`src/rtl/color_freq_counter.sv`:
```
// Colour-sensor front end: steps the filter through red, green, blue and clear,
// counts sensor pulses over a fixed gate window per filter, publishes all four at once.
module color_freq_counter #(
    parameter int GATE_CYCLES   = 100000,
    parameter int SETTLE_CYCLES = 10000,
    parameter int CNT_W         = 10
) (
    input  logic             clk,
    input  logic             rst,
    input  logic             sensor_out,
    input  logic             start,
    output logic             s2,
    output logic             s3,
    output logic             busy,
    output logic [CNT_W-1:0] red_freq,
    output logic [CNT_W-1:0] green_freq,
    output logic [CNT_W-1:0] blue_freq,
    output logic [CNT_W-1:0] clear_freq,
    output logic             done
);

    // state  | meaning
    // IDLE   | waiting for start high
    // SETTLE | filter lines just changed, letting the sensor output settle
    // GATE   | counting rise pulses for the current filter
    // STORE  | latch the count into the channel shadow, advance or publish
    // DONE   | results valid; waiting for start low
    typedef enum logic [2:0] {IDLE, SETTLE, GATE, STORE, DONE} state_t;

    localparam int TMR_MAX = (GATE_CYCLES > SETTLE_CYCLES) ? GATE_CYCLES : SETTLE_CYCLES;
    localparam int TMR_W   = $clog2(TMR_MAX);
    localparam logic [TMR_W-1:0] SETTLE_LOAD = TMR_W'(SETTLE_CYCLES - 1);
    localparam logic [TMR_W-1:0] GATE_LOAD   = TMR_W'(GATE_CYCLES - 1);
    localparam logic [CNT_W-1:0] CNT_MAX     = '1;

    state_t           state, state_nxt;
    logic [1:0]       ch, ch_nxt;
    logic [TMR_W-1:0] tmr;
    logic [CNT_W-1:0] cnt;
    logic [CNT_W-1:0] shadow_r, shadow_g, shadow_b;
    logic             sync1, sync2, prev, rise;
    logic             busy_nxt, done_nxt;
    logic             enter_settle, enter_gate, publish, store_en;

    function automatic logic [1:0] filter_code(input logic [1:0] c);
        case (c)
            2'd0:    return 2'b00;
            2'd1:    return 2'b11;
            2'd2:    return 2'b01;
            default: return 2'b10;
        endcase
    endfunction

    // Two flops resolve metastability; the third gives the previous level for edge detect.
    always_ff @(posedge clk or posedge rst) begin
        if (rst) begin
            sync1 <= 1'b0;
            sync2 <= 1'b0;
            prev  <= 1'b0;
        end else begin
            sync1 <= sensor_out;
            sync2 <= sync1;
            prev  <= sync2;
        end
    end

    assign rise = sync2 & ~prev;

    always_ff @(posedge clk or posedge rst) begin
        if (rst) state <= IDLE;
        else     state <= state_nxt;
    end

    always_comb begin
        state_nxt = state;
        unique case (state)
            IDLE:    if (start) state_nxt = SETTLE;
            SETTLE: begin
                if (!start)          state_nxt = IDLE;
                else if (tmr == '0)  state_nxt = GATE;
            end
            GATE: begin
                if (!start)          state_nxt = IDLE;
                else if (tmr == '0)  state_nxt = STORE;
            end
            STORE: begin
                if (!start)          state_nxt = IDLE;
                else if (ch == 2'd3) state_nxt = DONE;
                else                 state_nxt = SETTLE;
            end
            DONE:    if (!start) state_nxt = IDLE;
            default: state_nxt = IDLE;
        endcase
    end

    always_comb begin
        busy_nxt     = 1'b0;
        done_nxt     = 1'b0;
        ch_nxt       = ch;
        enter_settle = 1'b0;
        enter_gate   = 1'b0;
        publish      = 1'b0;
        store_en     = 1'b0;
        unique case (state_nxt)
            SETTLE, GATE, STORE: busy_nxt = 1'b1;
            DONE:                done_nxt = 1'b1;
            default:             ;
        endcase
        unique case (state)
            IDLE: begin
                if (state_nxt == SETTLE) begin
                    enter_settle = 1'b1;
                    ch_nxt       = 2'd0;
                end
            end
            SETTLE:  enter_gate = (state_nxt == GATE);
            STORE: begin
                store_en = (state_nxt != IDLE);
                publish  = (state_nxt == DONE);
                if (state_nxt == SETTLE) begin
                    enter_settle = 1'b1;
                    ch_nxt       = ch + 2'd1;
                end
            end
            default: ;
        endcase
    end

    always_ff @(posedge clk or posedge rst) begin
        if (rst) begin
            ch         <= 2'd0;
            busy       <= 1'b0;
            done       <= 1'b0;
            s2         <= 1'b0;
            s3         <= 1'b0;
            tmr        <= '0;
            cnt        <= '0;
            shadow_r   <= '0;
            shadow_g   <= '0;
            shadow_b   <= '0;
            red_freq   <= '0;
            green_freq <= '0;
            blue_freq  <= '0;
            clear_freq <= '0;
        end else begin
            ch   <= ch_nxt;
            busy <= busy_nxt;
            done <= done_nxt;

            if (enter_settle) begin
                {s2, s3} <= filter_code(ch_nxt);
                tmr      <= SETTLE_LOAD;
            end else if (enter_gate) begin
                tmr <= GATE_LOAD;
            end else if (tmr != '0) begin
                tmr <= tmr - 1'b1;
            end

            // Saturating count; a wrapped count would mislead the downstream divider.
            if (enter_gate)
                cnt <= '0;
            else if (state == GATE && rise && cnt != CNT_MAX)
                cnt <= cnt + 1'b1;

            if (store_en) begin
                case (ch)
                    2'd0:    shadow_r <= cnt;
                    2'd1:    shadow_g <= cnt;
                    2'd2:    shadow_b <= cnt;
                    default: ;
                endcase
            end

            // Clear channel goes straight from the counter so all four land on one edge.
            if (publish) begin
                red_freq   <= shadow_r;
                green_freq <= shadow_g;
                blue_freq  <= shadow_b;
                clear_freq <= cnt;
            end
        end
    end

endmodule
```
`config.mk`:
```
export PLATFORM = ihp-sg13g2
export DESIGN_NAME = color_freq_counter
export DESIGN_NICKNAME = d
export VERILOG_FILES = /design/src/rtl/color_freq_counter.sv
export SDC_FILE = /design/constraint.sdc
export NUM_CORES = 1
export LEC_CHECK = 0
export BUFFER_PORTS_ARGS = -buffer_cell sg13g2_buf_1
export CORE_UTILIZATION = 45
export DETAILED_ROUTE_END_ITERATION = 7
export PLACE_DENSITY = 0.75
export SETUP_SLACK_MARGIN = 0.5
export SYNTH_ARGS = -nofsm -noshare
export SYNTH_HDL_FRONTEND = slang
export SYNTH_SLANG_ARGS = --single-unit
```
`constraint.sdc`:
```
create_clock -name clk -period 3.45 [get_ports clk]
set_input_delay 0.5175 -clock clk [delete_from_list [all_inputs] [get_ports clk]]
set_output_delay 0.5175 -clock clk [all_outputs]
set_load 0.02 [all_outputs]
```
`ihp-sg13g2_excerpts/config.mk`:
```
# Some lines of ihp-sg13g2/config.mk
# A value set with ?= is a default, which the design's own settings replace.
export DONT_USE_CELLS += \
sg13g2_lgcp_1 \
sg13g2_sighold \
sg13g2_slgcp_1 \
sg13g2_dfrbp_2
export IO_PLACER_V ?= Metal2
export IO_PLACER_H ?= Metal3
export CORE_MARGIN ?= 17.5
export PLACE_DENSITY ?= 0.65
export MIN_ROUTING_LAYER    ?= Metal2
export MAX_ROUTING_LAYER    ?= Metal5
```
`ihp-sg13g2_excerpts/tech.lef`:
```
# Some lines of ihp-sg13g2/lef/sg13g2_tech.lef
LAYER Metal1
  TYPE ROUTING ;
  DIRECTION HORIZONTAL ;
  PITCH 0.42 ;
  WIDTH 0.16 ;
END Metal1
LAYER Metal2
  TYPE ROUTING ;
  DIRECTION VERTICAL ;
  PITCH 0.48 ;
  WIDTH 0.20 ;
END Metal2
LAYER Metal3
  TYPE ROUTING ;
  DIRECTION HORIZONTAL ;
  PITCH 0.42 ;
  WIDTH 0.20 ;
END Metal3
LAYER Metal4
  TYPE ROUTING ;
  DIRECTION VERTICAL ;
  PITCH 0.48 ;
  WIDTH 0.20 ;
END Metal4
LAYER Metal5
  TYPE ROUTING ;
  DIRECTION HORIZONTAL ;
  PITCH 0.42 ;
  WIDTH 0.20 ;
END Metal5
# Some lines of ihp-sg13g2/lef/sg13g2_stdcell.lef
SITE CoreSite
  CLASS CORE ;
  SIZE 0.48 BY 3.78 ;
END CoreSite
```
`ihp-sg13g2_excerpts/setRC.tcl`:
```
# Some lines of ihp-sg13g2/setRC.tcl
# kohm/um and pF/um, for estimates until the routed wires are extracted.
set_layer_rc -layer Metal2 -resistance 2.53519E-03 -capacitance 1.69121E-04
set_layer_rc -layer Metal3 -resistance 1.54329E-03 -capacitance 1.82832E-04
set_layer_rc -layer Metal4 -resistance 6.31424E-04 -capacitance 1.66454E-04
set_layer_rc -layer Metal5 -resistance 6.84051E-04 -capacitance 8.57431E-05
set_wire_rc -signal -resistance 2.07259E-03 -capacitance 1.73072E-04
set_wire_rc -clock -resistance 2.48603E-03 -capacitance 1.44812E-04
```
`ihp-sg13g2_excerpts/cells.lib`:
```
/* Parts of the Liberty data used for synthesis and timing (excerpt, values as in the source).
   Cells: for some kinds of gate, the type with the most total area after synthesis (run 1). It also
   covers part of the worst setup path after layout (run 1). Some of that path's arcs have their
   delay table, in full. The other tables are samples, cut to their first index points. Other cells,
   attributes and tables are omitted. */
/* ihp-sg13g2/lib/sg13g2_stdcell_typ_1p20V_25C.lib */
library (sg13g2_stdcell_typ_1p20V_25C) {
  delay_model : table_lookup;
  capacitive_load_unit (1,pf);
  leakage_power_unit : "1pW";
  time_unit : "1ns";
  voltage_unit : "1V";
  nom_temperature : 25;
  nom_voltage : 1.2;
  operating_conditions (sg13g2_stdcell_typ_1p20V_25C) {
    process : 1;
    temperature : 25;
    voltage : 1.2;
  }
  lu_table_template (TIMING_DELAY_7x7ds1) {
    variable_1 : input_net_transition;
    variable_2 : total_output_net_capacitance;
  }
  power_lut_template (passive_POWER_7x1ds1) {
    variable_1 : input_transition_time;
  }
  cell (sg13g2_a21oi_1) {
    area : 9.072;
    cell_leakage_power : 114.477;
    pin (Y) {
      direction : "output";
      function : "!((A1*A2)+B1)";
    }
    pin (A1) {
      direction : "input";
      capacitance : 0.00301392;
    }
    pin (A2) {
      direction : "input";
      capacitance : 0.00304949;
    }
    pin (B1) {
      direction : "input";
      capacitance : 0.00287829;
    }
  }
  cell (sg13g2_buf_8) {
    area : 23.5872;
    pin (X) {
      direction : "output";
      function : "A";
      timing () {
        related_pin : "A";
        timing_sense : positive_unate;
        timing_type : combinational;
        cell_rise (TIMING_DELAY_7x7ds1) {
          index_1 ("0.0186, 0.0966, 0.174, 0.3294, 0.6408, 1.263, 2.5074");
          index_2 ("0.001, 0.1872, 0.312, 0.5184, 0.864, 1.44, 2.4");
          values ( \
            "0.0558704, 0.128711, 0.172578, 0.244419, 0.365035, 0.565099, 0.898737", \
            "0.0936785, 0.167695, 0.211413, 0.283443, 0.403843, 0.604508, 0.938082", \
            "0.118276, 0.194256, 0.23788, 0.309986, 0.430223, 0.630608, 0.964049", \
            "0.153844, 0.234287, 0.277558, 0.348997, 0.468887, 0.668695, 1.00243", \
            "0.202884, 0.292883, 0.335451, 0.406911, 0.526009, 0.725633, 1.05896", \
            "0.269509, 0.377137, 0.419155, 0.489546, 0.608051, 0.806617, 1.13888", \
            "0.359444, 0.487487, 0.536873, 0.606497, 0.725066, 0.923544, 1.25452" \
          );
        }
      }
    }
    pin (A) {
      direction : "input";
      capacitance : 0.00856578;
    }
  }
  cell (sg13g2_dfrbpq_1) {
    area : 48.9888;
    cell_leakage_power : 510.516;
    pin (Q) {
      direction : "output";
      function : "IQ";
    }
    pin (CLK) {
      direction : "input";
      capacitance : 0.00276968;
      internal_power () {
        rise_power (passive_POWER_7x1ds1) {
          index_1 ("0.0186, 0.0966, 0.174");
          values ( \
            "0.0110468, 0.0106605, 0.0106869" \
          );
        }
      }
    }
    pin (D) {
      direction : "input";
      capacitance : 0.00141962;
    }
    pin (RESET_B) {
      direction : "input";
      capacitance : 0.00508666;
    }
    ff (IQ,IQN) {
      clear : "RESET_B'";
      clocked_on : "CLK";
      next_state : "D";
    }
  }
  cell (sg13g2_mux2_1) {
    area : 18.144;
    cell_leakage_power : 246.339;
    pin (X) {
      direction : "output";
      function : "(!S*A0)+(S*A1)";
    }
    pin (A0) {
      direction : "input";
      capacitance : 0.00278055;
    }
    pin (A1) {
      direction : "input";
      capacitance : 0.00288461;
    }
    pin (S) {
      direction : "input";
      capacitance : 0.00505031;
    }
  }
  cell (sg13g2_nor2b_1) {
    area : 9.072;
    pin (Y) {
      direction : "output";
      function : "!(A+!B_N)";
      timing () {
        related_pin : "B_N";
        timing_sense : positive_unate;
        timing_type : combinational;
        cell_rise (TIMING_DELAY_7x7ds1) {
          index_1 ("0.0186, 0.0966, 0.174, 0.3294, 0.6408, 1.263, 2.5074");
          index_2 ("0.001, 0.0234, 0.039, 0.0648, 0.108, 0.18, 0.3");
          values ( \
            "0.0718906, 0.203199, 0.292994, 0.441362, 0.689935, 1.10338, 1.79305", \
            "0.105429, 0.236985, 0.327056, 0.475574, 0.724119, 1.13847, 1.82787", \
            "0.126989, 0.258726, 0.348764, 0.49739, 0.746092, 1.15988, 1.85035", \
            "0.15766, 0.290193, 0.380441, 0.529099, 0.777586, 1.19165, 1.88131", \
            "0.199678, 0.335331, 0.425212, 0.574097, 0.822785, 1.23694, 1.92687", \
            "0.257633, 0.399417, 0.489182, 0.638048, 0.887326, 1.3009, 1.99071", \
            "0.33249, 0.488753, 0.578974, 0.728364, 0.977157, 1.39116, 2.08124" \
          );
        }
      }
    }
    pin (A) {
      direction : "input";
      capacitance : 0.00292348;
    }
    pin (B_N) {
      direction : "input";
      capacitance : 0.00226593;
    }
  }
}
```
[Use of the excerpt's cells after synthesis (run 1)]
Cells by type
  dfrbpq_1: number 108, area 5290.8 um2
  mux2_1: number 70, area 1270.1 um2
  a21oi_1: number 21, area 190.5 um2
  nor2b_1: number 5, area 45.4 um2
  other types (26): number 148, area 1402.4 um2
  all cells: number 352, area 8199.2 um2

[Slew, load and delay along the final worst setup path (run 1)]
Loads are pin plus wire capacitance. Wire resistance can move a delay away from a plain table lookup.
Launch
  path type: input to register
  arrival at the input port: 0.5175 ns
Arc by arc
  buf_1: pins A to X, edges rise to rise, input wire delay 0.0000 ns, input slew 0.0000 ns, output load 0.0128 pF, cell delay 0.0762 ns, arrival at the output 0.5937 ns
  nor2b_1: pins B_N to Y, edges rise to rise, input wire delay 0.0000 ns, input slew 0.0596 ns, output load 0.0305 pF, cell delay 0.2613 ns, arrival at the output 0.8551 ns
  nand2_1: pins A to Y, edges rise to fall, input wire delay 0.0006 ns, input slew 0.2620 ns, output load 0.0172 pF, cell delay 0.1897 ns, arrival at the output 1.0454 ns
  nor2_1: pins A to Y, edges fall to rise, input wire delay 0.0001 ns, input slew 0.1550 ns, output load 0.0574 pF, cell delay 0.4208 ns, arrival at the output 1.4663 ns
  buf_8: pins A to X, edges rise to rise, input wire delay 0.0006 ns, input slew 0.4785 ns, output load 0.0407 pF, cell delay 0.1951 ns, arrival at the output 1.6620 ns
  buf_1: pins A to X, edges rise to rise, input wire delay 0.0012 ns, input slew 0.0512 ns, output load 0.0513 pF, cell delay 0.2070 ns, arrival at the output 1.8702 ns
  mux2_1: pins S to X, edges rise to fall, input wire delay 0.0003 ns, input slew 0.2131 ns, output load 0.0066 pF, cell delay 0.2174 ns, arrival at the output 2.0880 ns
At the end point
  data arrival time: 2.0881 ns
  data required time: 3.6678 ns
  path slack: 1.5797 ns

==> flow_summary.toml, run 1 <==
[floorplan]
die_area_sq_mm = 0.02889
die_height_um = 170.0
placeableCoreArea_sq_mm = 0.01778
ioPinCount = 48
floorplan.tapcells = 0
initial_util_pct = 46.11
die-width_um = 170.0
floorplan.rows = 35

[synthesis]
synth.yosys.seq_area_share_pct = 64.53
mean_cell_area_of_the_mapped_netlist_sq_um = 23.29
synth_most_common_cell = "dfrbpq_1"
synth_cells = 352
mappedNetlistNets = 356
combined_area_of_all_synthesized_cells_sq_mm = 0.008199
number_of_library_cell_types_mapped_by_synthesis = 30
yosys_warnings = 1
area_fraction_of_the_dominant_cell_type_after_synthesis_pct = 64.53
synthFlopType = "dfrbpq_1"
synth.largest_area_cell = "dfrbpq_1"
ys_top_cells_by_count = "dfrbpq_1, mux2_1, nor2_1"
register_bit_count_reported_by_yosys = 108
post_synth_main_area_contributors = "dfrbpq_1, mux2_1, a21oi_1"

[grt]
antenna_found_initial = 0
global_routing_usage_summed_across_all_routing_layers_pct = 6.085
maximum_number_of_pins_on_one_net_before_global_route_repair = 17
first_global_vias = 3042
grt_overflow_total = 0
global_route_wire_length_before_repair_mm = 20.11

[setup_path]
critical_path_peak_fanout = 8
crit_chain = "buf_1 -> nor2b_1 -> nand2_1 -> nor2_1 -> buf_8 -> buf_1 -> mux2_1"
crit_path_top_delay_cell = "nor2_1"
cell_class_contributing_the_biggest_share_of_worst_path_delay = "simple AND/OR/NAND/NOR gates"
setup.worst_path.start_class = "input port"
critical-path-top-cell-by-count = "buf_1"
endpoint_kind = "register"
worstPathArrival_ns = 2.09
timing.critical_path.slowest_cell_delay_ns = 0.42
cp_num_buf_inv = 3
critPathRequiredTime_ns = 3.67
path_class = "in2reg"

[timing]
fin_ws_ns = 1.580
timing.final.hold_violations = 0
clock.fmax_mhz = 534.7
timing.final.crit_share_pct = 54.21
fin_setup_tns_ns = 0
fin_skew_ns = 0.004563
minimum_clock_period_after_layout_ns = 1.870
timing.final.setup_violations = 0
fanout_violations = 1
final-max-slew-violation-count = 0
timing.max_slew.rel_slack_pct = 80.92
setup_repair_after_global_routing_missed_its_margin = "no"
slew_of_the_pin_with_the_lowest_slew_margin_ns = 0.4785

[route]
drt_first_pass_iters = 4
drt_drc_violations_left = 0
average_detailed_routed_wire_length_per_instance_um = 28.17
avgViaCountPerCell = 6.490
detailroute.via_count = 2862
antenna_nets_post_route = 0
route.metal4.wl_um = 140
drt_iter0_markers = 160
drt-metal2-wl_mm = 6.888
dr_wl_metal3_mm = 5.393
route.final.wire_length_mm = 12.42

[clock_network]
tritoncts_clock_tree = "done"
cts-root-to-sink-buffers = 2
clock-root-buffer = "buf_4"
clock_sinks = 108
clk_latency_ns = 0.34
postCtsHoldBufs = 0
post_cts.resized_instances = 0
post_cts.repair.setup_buffers = 0
ctsHtreeMaxLevel = 4
cts_inserted_buffers = 17
worst_setup_hold_path_clk_slew_ns = 0.04

[placement]
place_ws_ns = 1.208
io_buffer_count = 47
post_dp_cell_area_sq_mm = 0.008693
dp.final_hpwl_mm = 9.055
globalplace.congestion = 0.4479

[pwr]
pwr_density_cell_mw_per_mm2 = 267.9
p_leak_nw = 590.9
peak_supply_drop_mv = 2.033

[finish]
antenna_cells = 0
final_layout_size_suffix_gt1_share_pct = 5.896
final_nets = 443
layout-area-overhead-vs-synth_pct = 11.06
design_area_sq_mm = 0.009106

[run_status]
run_status = "finished with violations"
violations = "max-fanout violations"

[flow_run]
max_cap_viol_count = 0

[min_path]
min_path_type = "reg2reg"
==> flip-flops by register name, indices dropped and copies added, names as in the netlist <==
name / flops
tmr: 17
blue_freq: 10
clear_freq: 10
cnt: 10
green_freq: 10
red_freq: 10
shadow_b: 10
shadow_g: 10
shadow_r: 10
ch: 2
state: 2
busy: 1
done: 1
prev: 1
s2: 1
s3: 1
sync1: 1
sync2: 1
==> cells in the final DEF, fill, tap and decap left out, types with 4 or more instances in the layout <==
cell / count
nor3_1: 15
nand2b_1: 10
inv_1: 13
or2_1: 5
nand2_1: 13
nor2b_1: 5
mux2_1: 70
xnor2_1: 7
buf_1: 80
dfrbpq_1: 108
nor2_1: 25
nand3_1: 4
buf_8: 17
a21oi_1: 21
or3_1: 4
o21ai_1: 15
or4_1: 7
==> per-layer routing <==
metal   vias up  part of all wire, %  track usage [%]
Metal1     1511                    -                -
Metal2     1327                   55            15.80
Metal3       24                   43            9.136
Metal4        0                  1.1           0.1582
Metal5        -                    0                0
==> final timing paths <==
check,from,to,slack [ns],cells past startpoint
setup / recovery,start,clear_freq[3],1.58,7
hold / removal,sync1,sync2,0.20,0
setup reg to reg,done,clear_freq[3],1.65,6
hold reg to reg,sync1,sync2,0.20,0
max in group asynchronous,rst,blue_freq[2],2.13,5
min in group asynchronous,rst,shadow_r[0],0.56,2
==> cells by family (layout without fill, tap and decap cells) <==
family,after synthesis,count (layout),share of synthesized area (%)
xor+xnor,7,7,1.239
mux,70,70,15.49
simple gates,100,100,11.49
flops,108,108,64.53
buf+inv,23,112,2.058
compound gates,44,44,5.199
==> cell type report <==
class | count | area, sq um
fillers | 955 | 8675
flip-flops and latches | 108 | 5291
multi-input cells | 221 | 2740
repair buffers | 82 | 613.3
clock buffers | 17 | 391.9
inverters | 9 | 48.99
clock inverters | 4 | 21.77
==> power breakdown <==
group	switching (mW)	total (mW)	internal, mW
sequential	0.0228	1.74	1.71
clock	0.286	0.640	0.354
combinational	0.0386	0.0630	0.0243
total	0.347	2.44	2.09
==> stage by stage <==
stage,cells,utilization (%),hold WS [ns],power [mW]
floorplan,352,-,0.1836,1.799
finish,441,51.21,0.1999,2.440
detailed placement,420,48.89,0.1878,1.818
global route,441,51.21,0.2086,2.506
global placement,420,48.89,0.1899,1.813
CTS,441,51.21,0.1997,2.450
Power figures use the tool's default switching activity.
==> run 2: changes to the inputs <==
--- a/config.mk
+++ b/config.mk
@@ -5,10 +5,11 @@
 export SDC_FILE = /design/constraint.sdc
 export NUM_CORES = 1
 export LEC_CHECK = 0
+export ABC_AREA = 1
 export BUFFER_PORTS_ARGS = -buffer_cell sg13g2_buf_1
 export CORE_UTILIZATION = 45
 export DETAILED_ROUTE_END_ITERATION = 7
-export PLACE_DENSITY = 0.75
+export PLACE_DENSITY = 0.78
 export SETUP_SLACK_MARGIN = 0.5
 export SYNTH_ARGS = -nofsm -noshare
 export SYNTH_HDL_FRONTEND = slang
==> constraint.sdc (replaced) <==
create_clock -name clk -period 1.6 [get_ports clk]
set_input_delay 0.24 -clock clk [delete_from_list [all_inputs] [get_ports clk]]
set_output_delay 0.24 -clock clk [all_outputs]
set_load 0.02 [all_outputs]
==> flow_summary.toml, run 2 <==
[min_path]
min_path_type = "in2reg"

[finish]
largest_register_ffs = 17
leading_cell_type_in_the_layout_fill_and_taps_excluded = "buf_1"
layout.filler_cells = 849
layout-area-overhead-vs-synth_pct = 32.24
mostFrequentLayoutCells = "buf_1, dfrbpq_1, nand2_1, o21ai_1, inv_1"
largest-register = "tmr"
final_layout_size_suffix_gt1_share_pct = 22.82
final_nets = 601
final-instance-count-excl-fill = 609
antenna_cells = 0
design_area_sq_mm = 0.01078
final_util_pct = 60.87

[grt]
antenna_found_initial = 0
global_routing_usage_summed_across_all_routing_layers_pct = 7.224
maximum_number_of_pins_on_one_net_before_global_route_repair = 17
global_route_wire_length_before_repair_mm = 23.51
first_global_vias = 3648
grt_overflow_total = 0

[timing]
timing.max_slew.rel_slack_pct = 90.33
setup_repair_after_global_routing_missed_its_margin = "yes"
fin_ws_ns = -0.3909
fin_setup_tns_ns = -10.32
fin_skew_ns = 0.007728
minimum_clock_period_after_layout_ns = 1.991
clock.fmax_mhz = 502.3
final-max-slew-violation-count = 0
whs_ns = 0.1373
fanout_violations = 1
slew_of_the_pin_with_the_lowest_slew_margin_ns = 0.2424
timing.final.setup_violations = 34
timing.final.crit_share_pct = 124.4
timing.final.hold_violations = 0

[synthesis]
synth.largest_area_cell = "dfrbpq_1"
number_of_library_cell_types_mapped_by_synthesis = 29
ys_top_cells_by_count = "dfrbpq_1, nand2_1, o21ai_1"
register_bit_count_reported_by_yosys = 108
synthFlopType = "dfrbpq_1"
post_synth_main_area_contributors = "dfrbpq_1, mux2_1, nand2_1"
synth.yosys.seq_area_share_pct = 64.87
synth_cells = 414
area_fraction_of_the_dominant_cell_type_after_synthesis_pct = 64.87
yosys_warnings = 1
mappedNetlistNets = 418
synth_most_common_cell = "dfrbpq_1"
mean_cell_area_of_the_mapped_netlist_sq_um = 19.70
combined_area_of_all_synthesized_cells_sq_mm = 0.008156

[setup_path]
worstPathArrival_ns = 2.21
crit_path_top_delay_cell = "dfrbpq_2"
cp_num_buf_inv = 4
setup.worst_path.start_class = "register"
path_class = "reg2reg"
cell_class_contributing_the_biggest_share_of_worst_path_delay = "simple AND/OR/NAND/NOR gates"
critical-path-top-cell-by-count = "nand4_1"
critical_path_peak_fanout = 8
crit_chain = "nor2_2 -> nand4_1 -> buf_1 -> nor3_2 -> nand4_1 -> nor3_2 -> nand4_1 -> buf_2 -> nand2b_2 -> nand2_2 -> nand2_2 -> nand4_1 -> buf_2 -> buf_8 -> nand2_2 -> nor2b_2"
endpoint_kind = "register"
critPathRequiredTime_ns = 1.82
timing.critical_path.slowest_cell_delay_ns = 0.19

[route]
detailroute.via_count = 3566
drt_first_pass_iters = 4
drt_drc_violations_left = 0
route.final.wire_length_mm = 15.70
avgViaCountPerCell = 5.856
drt_iter0_markers = 238
average_detailed_routed_wire_length_per_instance_um = 25.77
antenna_nets_post_route = 0

[floorplan]
placeableCoreArea_sq_mm = 0.01772
floorplan.rows = 35
initial_util_pct = 46.03
die-width_um = 169.6
die_area_sq_mm = 0.02877
die_height_um = 169.6
floorplan.tapcells = 0
ioPinCount = 48

[clock_network]
tritoncts_clock_tree = "done"
ctsHtreeMaxLevel = 4
cts-root-to-sink-buffers = 2
worst_setup_hold_path_clk_slew_ns = 0.04
clock_sinks = 108
cts_inserted_buffers = 17
clk_latency_ns = 0.34
clock-root-buffer = "buf_4"

[pwr]
power_switching_share_pct = 15.75
pwr_density_cell_mw_per_mm2 = 518.8
clock_power_share_pct = 26.7
netSwitchingPower_mw = 0.8813
p_leak_nw = 519.8
peak_supply_drop_mv = 5.027
seqPwrFrac_pct = 67.0
finalPower_mw = 5.595
power.combinational.fraction_pct = 6.2
internal_power_mw = 4.713

[placement]
post_dp_cell_area_sq_mm = 0.009076
globalplace.congestion = 0.4761
dpl.cell_count = 524
dp.final_hpwl_mm = 10.48
io_buffer_count = 47
place_ws_ns = -0.2210

[flow_run]
max_cap_viol_count = 0

[run_status]
run_status = "finished with violations"
violations = "max-fanout violations, negative setup slack"
[run 2: cell types whose count changed after synthesis, sizes merged, moves of 9 or more]
cell   previous run  this run
nor2b             5        14
inv               9        41
a21oi            21        10
mux2             70        30
nand2            13        73
o21ai            15        47
[run 2: area by class of cell]
type	count	area, sq um	share of cell area [%]
Sequential cell	108	5300	49.14
Clock inverter	4	21.77	0.2019
Multi-Input combinational cell	249	2687	24.92
Timing Repair Buffer	180	2067	19.16
Clock buffer	27	464.5	4.307
Inverter	41	244.9	2.271
[run 2: metal layers]
layer   wire length [um]  up-vias  track usage [%]
Metal5                30        -                0
Metal4               754        4           0.1269
Metal3              6153      120            10.88
Metal2              8757     1615            18.78
Metal1                 -     1827                -
[run 2: worst reg2reg max path, stage by stage, from the launching register on]
cell      delay [ns]
dfrbpq_2        0.19
nor2_2          0.06
nand4_1         0.14
buf_1           0.12
nor3_2          0.09
nand4_1         0.17
nor3_2          0.12
nand4_1         0.15
buf_2           0.13
nand2b_2        0.04
nand2_2         0.06
nand2_2         0.04
nand4_1         0.19
buf_2           0.14
buf_8           0.09
nand2_2         0.04
nor2b_2         0.10
[run 2: power groups by stage]
stage / sequential, mW / combinational (mW) / clock [mW]
floorplan: 3.79 / 0.174 / 0
global placement: 3.78 / 0.278 / 0
detailed placement: 3.78 / 0.288 / 0
CTS: 3.75 / 0.312 / 1.51
global route: 3.75 / 0.383 / 1.62
finish: 3.75 / 0.348 / 1.50
[run 2: kinds of logic (layout without fill, tap and decap cells)]
| group | Yosys count | count (layout) | synth area share, % |
|---|---|---|---|
| buffers and inverters | 57 | 252 | 4.472 |
| AO/OA/AOI/OAI | 59 | 59 | 6.696 |
| XOR/XNOR | 8 | 8 | 1.424 |
| AND/OR/NAND/NOR | 152 | 152 | 15.86 |
| multiplexers | 30 | 30 | 6.674 |
| flip-flops | 108 | 108 | 64.87 |
[run 2: repair_timing]
item,CTS,global route
setup buffers,38,15
pin swaps,6,7
setup endpoints to repair,101,105
endpoints found under the hold margin,1,0
hold buffers,1,0
resized for setup,29,85
[run 2: final timing paths]
check                        from  slack [ns]  cells past startpoint     endpoint
setup / recovery           tmr[0]       -0.39                     16      tmr[10]
hold / removal              start        0.14                      3         done
setup reg to reg           tmr[0]       -0.39                     16      tmr[10]
hold reg to reg             sync1        0.21                      0        sync2
max in group asynchronous     rst        0.93                      4  shadow_r[7]
min in group asynchronous     rst        0.15                      2       cnt[6]
==> run 3: changes to the inputs <==
--- a/config.mk
+++ b/config.mk
@@ -6,11 +6,13 @@
 export NUM_CORES = 1
 export LEC_CHECK = 0
 export ABC_AREA = 1
-export BUFFER_PORTS_ARGS = -buffer_cell sg13g2_buf_1
+export CORE_MARGIN = 18
 export CORE_UTILIZATION = 45
 export DETAILED_ROUTE_END_ITERATION = 7
-export PLACE_DENSITY = 0.78
+export DONT_BUFFER_PORTS = 1
+export PLACE_DENSITY = 0.74
 export SETUP_SLACK_MARGIN = 0.5
+export SLEW_MARGIN = 20
 export SYNTH_ARGS = -nofsm -noshare
 export SYNTH_HDL_FRONTEND = slang
 export SYNTH_SLANG_ARGS = --single-unit
==> flow_summary.toml, run 3 (synthesis results as in run 2) <==
[placement]
io_buffer_count = 0
dpl.cell_count = 482
place_ws_ns = -0.1657
dp.final_hpwl_mm = 10.13
post_dp_cell_area_sq_mm = 0.008793
globalplace.congestion = 0.4611

[finish]
final_layout_size_suffix_gt1_share_pct = 27.50
leading_cell_type_in_the_layout_fill_and_taps_excluded = "dfrbpq_1"
mostFrequentLayoutCells = "dfrbpq_1, buf_1, o21ai_1"
largest-register = "tmr"
largest_register_ffs = 17
layout.filler_cells = 785
design_area_sq_mm = 0.01085
final-instance-count-excl-fill = 571
antenna_cells = 0
layout-area-overhead-vs-synth_pct = 33.01
final_nets = 563

[timing]
timing.final.hold_violations = 0
final-max-slew-violation-count = 0
slew_of_the_pin_with_the_lowest_slew_margin_ns = 0.2564
fanout_violations = 1
setup_repair_after_global_routing_missed_its_margin = "yes"
minimum_clock_period_after_layout_ns = 2.002
timing.final.crit_share_pct = 125.1
timing.max_slew.rel_slack_pct = 89.77
fin_skew_ns = 0.004691
clock.fmax_mhz = 499.6
fin_ws_ns = -0.4015
timing.final.setup_violations = 34
fin_setup_tns_ns = -8.308

[clock_network]
clock_sinks = 108
ctsHtreeMaxLevel = 4
tritoncts_clock_tree = "done"
clk_latency_ns = 0.34
cts_inserted_buffers = 17
clock-root-buffer = "buf_4"
worst_setup_hold_path_clk_slew_ns = 0.04
cts-root-to-sink-buffers = 2

[floorplan]
placeableCoreArea_sq_mm = 0.01772
ioPinCount = 48
die_area_sq_mm = 0.02911
initial_util_pct = 46.03
die-width_um = 170.6
floorplan.tapcells = 0
floorplan.rows = 35
die_height_um = 170.6

[route]
detailroute.via_count = 3412
drt-metal2-wl_mm = 8.672
drt_drc_violations_left = 0
average_detailed_routed_wire_length_per_instance_um = 27.64
route.final.wire_length_mm = 15.78
avgViaCountPerCell = 5.975
drt_iter0_markers = 190
drt_first_pass_iters = 4
antenna_nets_post_route = 0
route.metal4.wl_um = 960
dr_wl_metal3_mm = 6.148

[pwr]
p_leak_nw = 533.6
peak_supply_drop_mv = 4.827
pwr_density_cell_mw_per_mm2 = 520.2
finalPower_mw = 5.643

[grt]
grt_overflow_total = 0
first_global_vias = 3295
maximum_number_of_pins_on_one_net_before_global_route_repair = 17
global_routing_usage_summed_across_all_routing_layers_pct = 6.720
global_route_wire_length_before_repair_mm = 22.06
antenna_found_initial = 0

[flow_run]
max_cap_viol_count = 0

[min_path]
min_path_type = "in2reg"
timing.hold.worst.start = "start"

[setup_path]
endpoint_kind = "register"
worstPathArrival_ns = 2.23
worstSetupStartpoint = "tmr[1]"
critical_path_peak_fanout = 2
worst_flop_to_flop_path_startpoint = "tmr[1]"
critPathRequiredTime_ns = 1.83
setup.worst_path.start_class = "register"
path_class = "reg2reg"

[run_status]
violations = "max-fanout violations, negative setup slack"
run_status = "finished with violations"
-- run 3: changes by cell type in the layout (fill, tap and decap cells not counted), moves of 4 or more --
cell     delta
nand2_2     +9
nand2_1     -9
nor2_1      -4
buf_16      +8
buf_1      -46
nor2_2      +4
-- run 3: critical path: stages (launching register included) --
cell and delay (ns):
dfrbpq_2 0.19, nor2_2 0.07, buf_1 0.08, buf_1 0.08, buf_1 0.08, buf_1 0.08, buf_2 0.08, buf_1 0.06
buf_2 0.07, buf_2 0.07, buf_2 0.07, buf_1 0.06, buf_1 0.07, buf_1 0.07, buf_1 0.07, buf_1 0.07
buf_1 0.06, buf_1 0.06, buf_1 0.07, buf_1 0.07, buf_1 0.07, buf_1 0.07, xnor2_1 0.08, nand2_1 0.06
nor2b_2 0.09
-- run 3: timing repair --
| item | in CTS | in global routing |
|---|---|---|
| setup buffers | 37 | 20 |
| hold endpoints to repair | 1 | 0 |
| setup endpoints to repair | 105 | 105 |
| pin swaps | 6 | 18 |
| gates resized for setup | 35 | 117 |
| cloned | 0 | 0 |
| hold buffers | 1 | 0 |
-- run 3: metal layers --
metal / track usage, % / vias up / share of wire, %
Metal5: 0 / - / 0
Metal4: 0.1100 / 0 / 6.1
Metal3: 9.885 / 120 / 39
Metal2: 17.82 / 1546 / 55
Metal1: - / 1746 / -
-- run 3: final cells by class --
class / count / area [sq um] / share of cell area [%]
Sequential cell: 108 / 5298 / 48.84
Inverter: 41 / 259.5 / 2.392
Timing Repair Buffer: 142 / 2070 / 19.08
Clock inverter: 4 / 21.77 / 0.2007
Clock buffer: 27 / 464.5 / 4.282
Multi-Input combinational cell: 249 / 2734 / 25.20
-- run 3: power by group --
| part | switching (mW) | internal, mW |
|---|---|---|
| registers | 0.0430 | 3.72 |
| clock network | 0.665 | 0.833 |
| logic | 0.192 | 0.193 |
| total | 0.900 | 4.74 |
-- run 3: final timing paths --
path | end | slack (ns) | cells past startpoint
setup / recovery | tmr[2] | -0.40 | 24
hold reg to reg | sync2 | 0.20 | 0
min in group asynchronous | sync2 | 0.06 | 1
max in group asynchronous | shadow_r[9] | 1.00 | 3
setup reg to reg | tmr[2] | -0.40 | 24
hold / removal | done | 0.02 | 2
-- run 3: stage by stage --
step                      util (%)  hold WS (ns)
final                        61.23       0.02467
after global routing         61.23      0.009205
after CTS                    55.03      0.008506
after detailed placement     49.63        0.1865
after global placement       49.63        0.1846
after floorplan                  -        0.1836
